<file path="config.mk">
export PLATFORM = ihp-sg13g2
export DESIGN_NAME = status_formatter
export DESIGN_NICKNAME = d
export VERILOG_FILES = /design/src/rtl/status_formatter.sv
export SDC_FILE = /design/constraint.sdc
export NUM_CORES = 1
export LEC_CHECK = 0
export BUFFER_PORTS_ARGS = -buffer_cell sg13g2_buf_4
export CORE_MARGIN = 22
export CORE_UTILIZATION = 54
export CTS_BUF_LIST = sg13g2_buf_4 sg13g2_buf_8
export CTS_CLUSTER_SIZE = 5
export DETAILED_ROUTE_END_ITERATION = 16
export GPL_TIMING_DRIVEN = 0
export PLACE_DENSITY = 0.75
export SKIP_CTS_REPAIR_TIMING = 1
export SLEW_MARGIN = 10
export SYNTH_ARGS = -nofsm -noshare
export SYNTH_HDL_FRONTEND = slang
export SYNTH_SLANG_ARGS = --single-unit
</file>
<file path="constraint.sdc">
create_clock -name clk -period 6 [get_ports clk]
set_input_delay 0.3 -clock clk [delete_from_list [all_inputs] [get_ports clk]]
set_output_delay 0.3 -clock clk [all_outputs]
set_load 0.01 [all_outputs]
</file>
<file path="src/rtl/status_formatter.sv">
`default_nettype none
// +------------------------------------------------------------------+
// | status_formatter: streams one ASCII status line per request      |
// | Rev 1.0                                                          |
// +------------------------------------------------------------------+
module status_formatter #(
  parameter int TERM_CRLF = 1
) (
  input  logic        clk,
  input  logic        rst,
  input  logic [63:0] cfg_status,
  input  logic        req,
  output logic        busy,
  output logic        done,
  output logic [7:0]  tx_data,
  output logic        tx_valid,
  input  logic        tx_ready
);

  typedef enum logic [1:0] {
    S_IDLE = 2'd0,
    S_EMIT = 2'd1,
    S_FIN  = 2'd2
  } state_t;

  localparam logic [5:0] c_tail = (TERM_CRLF != 0) ? 6'd19 : 6'd18;

  state_t      r_state, w_state_nxt;
  logic [5:0]  r_ptr, w_ptr_nxt;
  logic [63:0] r_snap, w_snap_nxt;

  logic [5:0]  w_len_l, w_len_m, w_len_r;
  logic [5:0]  w_sp1, w_m0, w_sp2, w_r0, w_sp3, w_base, w_last;
  logic [5:0]  w_off_m, w_off_r, w_rel;
  logic [4:0]  w_cnt, w_ones;
  logic [1:0]  w_tens;
  logic [7:0]  w_byte;
  logic        w_unused_bits;

  function automatic logic [7:0] rot_char(input logic [2:0] code, input logic [1:0] idx);
    case (code)
      3'd0, 3'd1, 3'd2: rot_char = "I";
      3'd3:             rot_char = (idx == 2'd0) ? "I" : "V";
      3'd4:             rot_char = "V";
      default:          rot_char = "?";
    endcase
  endfunction

  function automatic logic [5:0] rot_len(input logic [2:0] code);
    case (code)
      3'd1, 3'd3: rot_len = 6'd2;
      3'd2:       rot_len = 6'd3;
      default:    rot_len = 6'd1;
    endcase
  endfunction

  function automatic logic [7:0] letter(input logic [4:0] v);
    letter = (v < 5'd26) ? (8'h41 + {3'b000, v}) : 8'h3F;
  endfunction

  // Rotor names are variable length, so field boundaries move with the snapshot.
  assign w_len_l = rot_len(r_snap[63:61]);
  assign w_len_m = rot_len(r_snap[60:58]);
  assign w_len_r = rot_len(r_snap[57:55]);
  assign w_sp1   = w_len_l;
  assign w_m0    = w_sp1 + 6'd1;
  assign w_sp2   = w_m0 + w_len_m;
  assign w_r0    = w_sp2 + 6'd1;
  assign w_sp3   = w_r0 + w_len_r;
  assign w_base  = w_sp3 + 6'd1;
  assign w_last  = w_base + c_tail;
  assign w_off_m = r_ptr - w_m0;
  assign w_off_r = r_ptr - w_r0;
  assign w_rel   = r_ptr - w_base;
  assign w_cnt   = r_snap[24:20];
  assign w_unused_bits = ^r_snap[4:0];

  always_comb begin
    w_tens = 2'd0;
    w_ones = w_cnt;
    if (w_cnt >= 5'd30) begin
      w_tens = 2'd3;
      w_ones = w_cnt - 5'd30;
    end else if (w_cnt >= 5'd20) begin
      w_tens = 2'd2;
      w_ones = w_cnt - 5'd20;
    end else if (w_cnt >= 5'd10) begin
      w_tens = 2'd1;
      w_ones = w_cnt - 5'd10;
    end
  end

  always_comb begin
    w_byte = 8'h20;
    if (r_ptr < w_sp1) begin
      w_byte = rot_char(r_snap[63:61], r_ptr[1:0]);
    end else if (r_ptr == w_sp1) begin
      w_byte = 8'h20;
    end else if (r_ptr < w_sp2) begin
      w_byte = rot_char(r_snap[60:58], w_off_m[1:0]);
    end else if (r_ptr == w_sp2) begin
      w_byte = 8'h20;
    end else if (r_ptr < w_sp3) begin
      w_byte = rot_char(r_snap[57:55], w_off_r[1:0]);
    end else if (r_ptr == w_sp3) begin
      w_byte = 8'h20;
    end else begin
      case (w_rel)
        6'd0:  w_byte = "R";
        6'd1:  w_byte = letter(r_snap[54:50]);
        6'd2:  w_byte = letter(r_snap[49:45]);
        6'd3:  w_byte = letter(r_snap[44:40]);
        6'd5:  w_byte = "G";
        6'd6:  w_byte = letter(r_snap[39:35]);
        6'd7:  w_byte = letter(r_snap[34:30]);
        6'd8:  w_byte = letter(r_snap[29:25]);
        6'd10: w_byte = "P";
        6'd11: w_byte = 8'h30 + {6'd0, w_tens};
        6'd12: w_byte = 8'h30 + {3'd0, w_ones};
        6'd14: w_byte = "W";
        6'd15: w_byte = letter(r_snap[19:15]);
        6'd16: w_byte = letter(r_snap[14:10]);
        6'd17: w_byte = letter(r_snap[9:5]);
        6'd18: w_byte = (TERM_CRLF != 0) ? 8'h0D : 8'h0A;
        6'd19: w_byte = 8'h0A;
        default: w_byte = 8'h20;
      endcase
    end
  end

  always_ff @(posedge clk) begin
    if (rst) begin
      r_state <= S_IDLE;
      r_ptr   <= 6'd0;
      r_snap  <= 64'd0;
    end else begin
      r_state <= w_state_nxt;
      r_ptr   <= w_ptr_nxt;
      r_snap  <= w_snap_nxt;
    end
  end

  always_comb begin
    w_state_nxt = r_state;
    w_ptr_nxt   = r_ptr;
    w_snap_nxt  = r_snap;
    busy        = 1'b0;
    done        = 1'b0;
    tx_valid    = 1'b0;
    tx_data     = 8'h00;
    case (r_state)
      S_IDLE: begin
        if (req) begin
          w_snap_nxt  = cfg_status;
          w_ptr_nxt   = 6'd0;
          w_state_nxt = S_EMIT;
        end
      end
      S_EMIT: begin
        busy     = 1'b1;
        tx_valid = 1'b1;
        tx_data  = w_byte;
        if (tx_ready) begin
          if (r_ptr == w_last) begin
            w_ptr_nxt   = 6'd0;
            w_state_nxt = S_FIN;
          end else begin
            w_ptr_nxt = r_ptr + 6'd1;
          end
        end
      end
      S_FIN: begin
        done        = 1'b1;
        w_state_nxt = S_IDLE;
      end
      default: w_state_nxt = S_IDLE;
    endcase
  end

endmodule
`default_nettype wire

</file>
==> impl_metrics.py, run 1 <==
metrics = {
    "layout": {
        "fillCellCount": 1109,
        "drive_above_1_share": 0.113,
        "final_nets": 1150,
        "area_delta_synth_final_pct": 21.6,
        "num_antenna_cells": 0,
    },
    "floorplanning": {
        "die_w_um": 185,
        "die_area_mm2": 0.0343,
        "core_area_mm2": 0.0197,
        "nWellTaps": 0,
        "io_pins": 79,
        "fp-row-count": 37,
        "chipHeight_um": 185,
        "start_util": 0.546,
    },
    "setup_path": {
        "required_ns": 5.70,
        "r2r_setup_slack_ns": 3.10,
        "crit_path_frequent_cell": "buf_1",
        "crit_fanout": 8,
        "reg2reg_depth": 18,
        "slowest_delay_ns": 0.22,
        "crit_chain": "buf_4, buf_1, nand2b_1, buf_2, or4_1, buf_1, buf_1, o21ai_1, and4_1, a22oi_1, nand2_1, buf_4, buf_1, buf_4, buf_1, nand4_1, o21ai_1, a221oi_1, and4_1, a21oi_1, buf_4",
        "path_class": "flip-flop to output port",
        "critPathSlowestCell": "o21ai_1",
        "start_kind": "flip-flop",
        "worstSetupEndpointType": "output port",
        "critical_path_arrival_ns": 3.37,
    },
    "min_path": {
        "whs_path_depth": 3,
        "worstHoldPathType": "input port to flip-flop",
    },
    "cts": {
        "cts_sinks": 67,
        "root_buffer": "buf_8",
        "clockBufferDepth": 2,
        "path_clk_slew_ns": 0.03,
        "htree_levels": 4,
        "cts_tree": "built",
        "clk_latency_ns": 0.23,
        "cts_buffers": 17,
    },
    "sta": {
        "rsz0062_at_grt": "false",
        "tightest_slew_ns": 0.398,
        "fin_crit_sh": 0.611,
        "hold_viol": 0,
        "slew_violations": 0,
        "setup_tns_ns": 0,
        "relSlewSlack": 0.841,
        "fin_skew_ns": 0.00552,
        "holdWs_ns": 0.237,
        "max_freq_mhz": 273,
        "period_minus_slack_ns": 3.67,
        "setup_viol": 0,
        "drv_fanout": 1,
    },
    "synthesis": {
        "synth_comb_area_leader": "simple AND/OR/NAND/NOR gates",
        "synth_top_area_frac": 0.304,
        "synth_ff_type": "dfrbpq_1",
        "ys_seq_area_frac": 0.304,
        "synth_compound_area_frac": 0.205,
        "synth_mux_area_frac": 0.0202,
        "yosysUniqueCellTypes": 39,
        "synth_area_leader_cell": "dfrbpq_1",
        "ys_ff_latch": 67,
        "netlist_area_mm2": 0.0108,
        "synthSimpleGateAreaFrac": 0.341,
        "synthXorXnorAreaFrac": 0.0471,
        "synthCells": 878,
        "ys_top_cells_by_area": "dfrbpq_1 (30%), nand2_1 (12%), a21oi_1 (9.5%)",
        "yosysWarnings": 1,
        "synth.avg_cell_area_um2": 12.3,
    },
    "route": {
        "drc": 0,
        "dr.pass1.iters": 5,
        "routed_wl_um": 26100,
        "avgViaCountPerCell": 6.08,
        "dr.first_iter.drc_count": 491,
        "vias": 6648,
        "routedWlPerCell_um": 23.9,
        "ant_nets": 0,
    },
    "grt": {
        "grt_start_max_net_pins": 17,
        "grt_pass1_vias": 6583,
        "grt-ovfl-total": 0,
        "grt_pass1_wl_um": 40700,
        "antenna_found_initial": 0,
        "grt_usage": 0.103,
    },
    "power": {
        "irDropWorstVdd_mv": 1.73,
        "leakage_nw": 470,
        "power_density_mw_per_mm2": 93.3,
    },
    "placed_design": {
        "place_congestion": 0.510,
        "dp_hpwl_um": 21500,
        "port-buffer-count": 71,
    },
    "outcome": {
        "violations": "fanout limit",
        "status": "finished with violations",
    },
    "job": {
        "maxCapViolCount": 0,
    },
}
-- flip-flops by register name, summed over array words and instances (netlist names) --
signal / count
r_ptr: 6
r_state: 2
r_snap: 59
-- kinds of logic (layout without fill, tap and decap cells) --
logic type	Yosys count	after routing
AND/OR/NAND/NOR	430	430
flip-flops	67	67
XOR/XNOR	35	35
multiplexers	12	12
buffers and inverters	108	257
AO/OA/AOI/OAI	224	224
other	2	68
-- placed cells by master, fill, tap and decap left out, types with 7 or more instances in the layout --
cell and instances:
tiehi 67, mux2_1 12, a21o_1 11, o21ai_1 57, nor2b_1 15, nand4_1 12, a21oi_1 113, a221oi_1 16
nor2_1 59, buf_4 80, a22oi_1 26, xnor2_1 27, inv_1 49, nand2_1 174, and4_1 7, buf_2 12
nor3_1 28, xor2_1 8, and2_1 21, buf_8 21, buf_1 94, nand3_1 41, nand2b_1 25, dfrbpq_1 67
or2_1 10, nor4_1 12
-- layout make-up --
type	count	area, um2	area share
Clock inverter	13	70.8	0.00540
Timing Repair Buffer	119	1380	0.105
Sequential cell	67	3280	0.250
Buffer	71	668	0.0509
Inverter	37	203	0.0155
Multi-Input combinational cell	701	6620	0.504
Tie cell	68	494	0.0376
Clock buffer	17	401	0.0306
-- power breakdown --
| part | internal [mW] | switching, mW |
|---|---|---|
| Clock | 0.212 | 0.135 |
| Combinational | 0.0983 | 0.133 |
| Sequential | 0.632 | 0.0131 |
-- per-stage QoR --
stage	instance area, um2	std cells	setup WS [ns]	utilization	total power, mW
finish	13100	1093	2.33	0.664	1.22
global route	13100	1093	2.07	0.664	1.27
CTS	13100	1093	2.36	0.664	1.23
detailed placement	12600	1063	2.62	0.640	0.876
global placement	12300	1015	3.03	0.623	0.864
floorplan	11300	944	3.56	-	0.795
-- cells in the mapped netlist, types with 2 or more instances --
| cell type | instances |
|---|---|
| a21o_1 | 11 |
| a21oi_1 | 113 |
| a221oi_1 | 16 |
| a22oi_1 | 26 |
| and2_1 | 21 |
| and3_1 | 6 |
| and4_1 | 7 |
| buf_1 | 46 |
| buf_2 | 12 |
| buf_4 | 9 |
| buf_8 | 4 |
| dfrbpq_1 | 67 |
| inv_1 | 36 |
| mux2_1 | 12 |
| nand2_1 | 174 |
| nand2_2 | 2 |
| nand2b_1 | 25 |
| nand3_1 | 41 |
| nand3b_1 | 5 |
| nand4_1 | 12 |
| nor2_1 | 59 |
| nor2b_1 | 15 |
| nor3_1 | 28 |
| nor4_1 | 12 |
| nor4_2 | 2 |
| o21ai_1 | 57 |
| or2_1 | 10 |
| or3_1 | 4 |
| or4_1 | 3 |
| xnor2_1 | 27 |
| xor2_1 | 8 |
-- critical path: cells and delay by family, from the launching register on --
kind / cells / cell delay [ns]
buf+inv: 10 / 1.39
compound gates: 5 / 0.62
simple gates: 6 / 0.94
flops: 1 / 0.17
-- path summary, 6_finish.rpt --
kind                       start         end
setup / recovery      r_snap[59]  tx_data[1]
hold / removal    cfg_status[20]  r_snap[20]
setup reg to reg      r_snap[58]    r_ptr[4]
hold reg to reg       r_snap[33]  r_snap[33]
-- metal layers --
metal   routed length, um  track usage  up-vias
Metal5                 55            0        -
Metal3              12200        0.175      276
Metal1                  -            -     3410
Metal2              12500        0.242     2951
Metal4               1400      0.00386       11
No activity file was read; power rests on OpenSTA's default activity.
==> run 2, diff against run 1 <==
clock period = 3.7 ns   (was 6 ns; I/O delays follow)
==> run 2 against run 1 <==
The run still ends with fanout limit unresolved. Setup slack worse by 2.1 ns. Sequential power up 63%. First-iteration DRC count up 6.7%. Hold slack worse by 0.11 ns. Cell count up 0.73%. Clock power up 61%. Count of clock-buffer cells in the layout unchanged.
==> impl_metrics.py, run 2 (synthesis results as in run 1) <==
metrics = {
    "route": {
        "vias": 6708,
        "ant_nets": 0,
        "dr.pass1.iters": 5,
        "routedWlPerCell_um": 23.8,
        "avgViaCountPerCell": 6.09,
        "routed_wl_um": 26200,
        "dr.first_iter.drc_count": 524,
        "drc": 0,
    },
    "floorplanning": {
        "start_util": 0.546,
        "die_area_mm2": 0.0343,
        "fp-row-count": 37,
        "io_pins": 79,
        "core_area_mm2": 0.0197,
        "nWellTaps": 0,
        "chipHeight_um": 185,
        "die_w_um": 185,
    },
    "setup_path": {
        "required_ns": 3.51,
        "start_kind": "flip-flop",
        "slowest_delay_ns": 0.20,
        "critPathTopFamily": "buffers and inverters",
        "crit_chain": "buf_4, buf_1, nand2b_1, buf_2, or4_1, buf_1, buf_1, o21ai_1, and4_1, a22oi_1, nand2_1, buf_4, buf_2, buf_4, buf_1, nand3_1, nor2_1, a221oi_1, and3_1, a221oi_1, buf_4",
        "critical_path_arrival_ns": 3.26,
        "crit_fanout": 8,
        "worstSetupEndpointType": "output port",
        "path_class": "flip-flop to output port",
        "critPathSlowestCell": "or4_1",
        "cp.buffers_inverters": 10,
    },
    "grt": {
        "grt-ovfl-total": 0,
        "grt_usage": 0.103,
        "grt_pass1_wl_um": 40700,
        "grt_start_max_net_pins": 17,
        "antenna_found_initial": 0,
        "grt_pass1_vias": 6583,
    },
    "placed_design": {
        "dp_hpwl_um": 21500,
        "port-buffer-count": 71,
        "placed_area_mm2": 0.0126,
        "pre_cts_ws_ns": 0.437,
        "place_congestion": 0.510,
    },
    "layout": {
        "largest_register_ffs": 59,
        "drive_above_1_share": 0.114,
        "area_delta_synth_final_pct": 22.2,
        "max_flop_register": "r_snap",
        "final_area_mm2": 0.0132,
        "final_cell_mix": "nand2_1 (174), a21oi_1 (113), buf_1 (100)",
        "num_antenna_cells": 0,
        "fillCellCount": 1107,
        "layout_commonest_cell": "nand2_1",
        "top_regs": "r_snap (59), r_ptr (6), r_state (2)",
        "final_nets": 1158,
    },
    "power": {
        "switchingPower_mw": 0.455,
        "power_density_mw_per_mm2": 151,
        "leakage_nw": 467,
        "power_frac_comb": 0.191,
        "clkPwrFrac": 0.283,
        "p_int_mw": 1.53,
        "swShare": 0.229,
        "irDropWorstVdd_mv": 2.81,
        "seqPwrFrac": 0.527,
    },
    "cts": {
        "cts_sinks": 67,
        "root_buffer": "buf_8",
        "cts_buffers": 17,
        "cts_tree": "built",
        "clockBufferDepth": 2,
        "htree_levels": 4,
        "path_clk_slew_ns": 0.03,
        "clk_latency_ns": 0.23,
    },
    "sta": {
        "slew_violations": 0,
        "tightest_slew_ns": 0.384,
        "period_minus_slack_ns": 3.44,
        "fin_skew_ns": 0.00525,
        "setup_viol": 0,
        "finalWorstSetupSlack_ns": 0.255,
        "fin_crit_sh": 0.931,
        "relSlewSlack": 0.847,
        "holdWs_ns": 0.123,
        "setup_tns_ns": 0,
        "max_freq_mhz": 290,
        "drv_fanout": 1,
        "hold_viol": 0,
        "rsz0062_at_grt": "false",
    },
    "min_path": {
        "worstHoldPathType": "input port to flip-flop",
    },
    "outcome": {
        "status": "finished with violations",
        "violations": "fanout limit",
    },
    "job": {
        "maxCapViolCount": 0,
    },
}
[run 2: cell types whose count changed in the layout (fill, tap and decap cells not counted), sizes merged]
cell,before,now
buf,207,215
[run 2: final cells by class]
cell class	count	area [um2]	share of cell area
flip-flops and latches	67	3280	0.249
multi-input cells	701	6620	0.502
repair buffers	127	1440	0.109
inverters	37	203	0.0154
clock buffers	17	401	0.0304
tie cells	68	494	0.0375
plain buffers	71	668	0.0507
clock inverters	13	70.8	0.00537
[run 2: layer usage]
| metal | vias up | routed length [um] | GRT usage |
|---|---|---|---|
| Metal5 | - | 48 | 0 |
| Metal3 | 279 | 12100 | 0.175 |
| Metal2 | 2993 | 12500 | 0.242 |
| Metal1 | 3428 | - | - |
| Metal4 | 8 | 1520 | 0.00386 |
[run 2: worst register-to-register path: stages (launching register included)]
cell and delay (ns):
dfrbpq_1 0.20, nor2b_1 0.16, xnor2_1 0.12, buf_2 0.11, buf_4 0.10, buf_1 0.15
nand3_1 0.11, a221oi_1 0.19, buf_2 0.14, buf_1 0.18, inv_2 0.06, buf_1 0.13
nand3_1 0.08, nand4_1 0.16, and2_1 0.11, buf_2 0.11, nand2_1 0.12, o21ai_1 0.09
a21oi_1 0.24, and2_1 0.14
[run 2: metrics by stage]
stage,power [mW],std cells,utilization
4_1_cts,1.99,1093,0.664
3_3_place_gp,1.40,1015,0.623
6_report,1.99,1101,0.667
3_5_place_dp,1.42,1063,0.640
2_1_floorplan,1.29,944,-
5_1_grt,2.06,1101,0.667
[run 2: path summary, 6_finish.rpt]
check / slack [ns] / from / cells after the start / to
worst max-delay path: 0.26 / r_snap[59] / 21 / tx_data[6]
worst min-delay path: 0.12 / cfg_status[20] / 3 / r_snap[20]
worst max register to register: 0.89 / r_snap[58] / 19 / r_ptr[4]
worst min register to register: 0.30 / r_snap[33] / 2 / r_snap[33]
[run 2: power groups by stage]
stage	Sequential, mW	Combinational [mW]	Clock [mW]
3_3_place_gp	1.05	0.348	0
5_1_grt	1.05	0.413	0.603
3_5_place_dp	1.05	0.366	0
4_1_cts	1.05	0.368	0.573
2_1_floorplan	1.05	0.243	0
6_report	1.05	0.379	0.561
==> run 3, diff against run 2 <==
PLACE_DENSITY = 0.81   (was 0.75)
==> run 3 against run 2 <==
The run still ends with fanout limit unresolved. Count of clock-buffer cells in the layout unchanged. Clock skew is 0.0019 ns higher. Hold slack better by 0.0042 ns. Highest routed layer unchanged. Global-route usage grew 0.13 points. Core utilization decreased by 0.14 points. Power increased by 0.42%. Critical endpoint unchanged. Combinational power shrank 1%. Die area unchanged.
==> impl_metrics.py, run 3 (synthesis results as in run 1) <==
metrics = {
    "sta": {
        "setup_tns_ns": 0,
        "fin_skew_ns": 0.00720,
        "rsz0062_at_grt": "false",
        "hold_viol": 0,
        "slew_violations": 0,
        "period_minus_slack_ns": 3.54,
        "holdWs_ns": 0.128,
        "drv_fanout": 1,
        "fin_crit_sh": 0.956,
        "relSlewSlack": 0.833,
        "tightest_slew_ns": 0.420,
        "max_freq_mhz": 283,
        "setup_viol": 0,
    },
    "floorplanning": {
        "core_area_mm2": 0.0197,
        "die_area_mm2": 0.0343,
        "fp-row-count": 37,
        "nWellTaps": 0,
        "start_util": 0.546,
        "io_pins": 79,
        "die_w_um": 185,
        "chipHeight_um": 185,
    },
    "route": {
        "routedWlPerCell_um": 24.1,
        "ant_nets": 0,
        "dr.pass1.iters": 4,
        "avgViaCountPerCell": 6.16,
        "vias": 6746,
        "routed_wl_um": 26400,
        "drc": 0,
        "dr.first_iter.drc_count": 509,
    },
    "setup_path": {
        "critPathTopFamily": "buffers and inverters",
        "critPathSlowestCell": "xnor2_1",
        "critical_path_arrival_ns": 3.35,
        "crit_fanout": 8,
        "required_ns": 3.51,
        "path_class": "flip-flop to output port",
        "worstSetupEndpointType": "output port",
        "slowest_delay_ns": 0.23,
        "start_kind": "flip-flop",
        "cp.buffers_inverters": 8,
        "crit_chain": "nor2b_1, xnor2_1, buf_4, buf_1, nand3_1, a221oi_1, buf_2, a221oi_1, mux2_1, nand2_1, buf_4, buf_1, buf_4, buf_1, nand3_1, nor2_1, a221oi_1, and3_1, a221oi_1, buf_4",
    },
    "layout": {
        "drive_above_1_share": 0.114,
        "largest_register_ffs": 59,
        "layout_commonest_cell": "nand2_1",
        "final_nets": 1153,
        "area_delta_synth_final_pct": 21.9,
        "final_cell_mix": "nand2_1 (174), a21oi_1 (113), buf_1 (96)",
        "max_flop_register": "r_snap",
        "num_antenna_cells": 0,
        "top_regs": "r_snap (59), r_ptr (6), r_state (2)",
        "fillCellCount": 1090,
    },
    "cts": {
        "cts_tree": "built",
        "root_buffer": "buf_8",
        "htree_levels": 4,
        "cts_sinks": 67,
        "cts_buffers": 17,
        "clk_latency_ns": 0.23,
        "clockBufferDepth": 2,
        "path_clk_slew_ns": 0.03,
    },
    "grt": {
        "grt_start_max_net_pins": 17,
        "grt_pass1_wl_um": 41600,
        "grt_pass1_vias": 6630,
        "grt-ovfl-total": 0,
        "grt_usage": 0.105,
        "antenna_found_initial": 0,
    },
    "power": {
        "leakage_nw": 471,
        "irDropWorstVdd_mv": 3.66,
        "power_density_mw_per_mm2": 152,
    },
    "placed_design": {
        "dp_hpwl_um": 21700,
        "port-buffer-count": 71,
        "place_congestion": 0.509,
    },
    "outcome": {
        "status": "finished with violations",
        "violations": "fanout limit",
    },
    "min_path": {
        "worstHoldPathType": "input port to flip-flop",
    },
    "job": {
        "maxCapViolCount": 0,
    },
}
[run 3: cell count changes in the layout (fill, tap and decap cells not counted), sizes merged]
cell | previous run | this run
buf | 215 | 210
[run 3: cell type report]
cell class | count | area [um2] | share of cell area
timing repair buffer | 122 | 1400 | 0.107
buffer | 71 | 668 | 0.0508
sequential | 67 | 3280 | 0.250
clock buffer | 17 | 401 | 0.0305
inverter | 37 | 203 | 0.0155
multi-input combinational | 701 | 6630 | 0.504
tie | 68 | 494 | 0.0375
clock inverter | 13 | 70.8 | 0.00538
[run 3: worst reg2reg max path, delay by kind of cell (launching register included)]
family	cells	stage delay, ns
xor+xnor	1	0.23
compound gates	3	0.50
buf+inv	7	0.94
simple gates	7	0.87
flops	1	0.21
[run 3: per-stage QoR]
stage          utilization  total power [mW]  instances  setup WS [ns]  area (um2)
4_1_cts              0.664              1.99       1093          0.170       13100
5_1_grt              0.666              2.07       1096         0.0187       13100
3_3_place_gp         0.623              1.40       1015          0.847       12300
3_5_place_dp         0.640              1.42       1063          0.451       12600
2_1_floorplan            -              1.29        944           1.37       11300
6_report             0.666              1.99       1096          0.164       13100
[run 3: path summary, 6_finish.rpt]
path                  startpoint         end  slack (ns)  cells after the start
setup / recovery      r_snap[58]  tx_data[6]        0.16                     20
hold / removal    cfg_status[61]  r_snap[61]        0.13                      3
setup reg to reg      r_snap[58]    r_ptr[2]        0.81                     18
hold reg to reg       r_snap[33]  r_snap[33]        0.30                      2
[run 3: metal layers]
layer / wire, um / track usage
Metal4: 1630 / 0.00240
Metal2: 13000 / 0.259
Metal3: 11700 / 0.168
Metal5: 57 / 0
[run 3: where the power goes]
part | internal, mW | switching (mW)
clock | 0.345 | 0.228
sequential | 1.02 | 0.0217
combinational | 0.159 | 0.216
total | 1.53 | 0.466
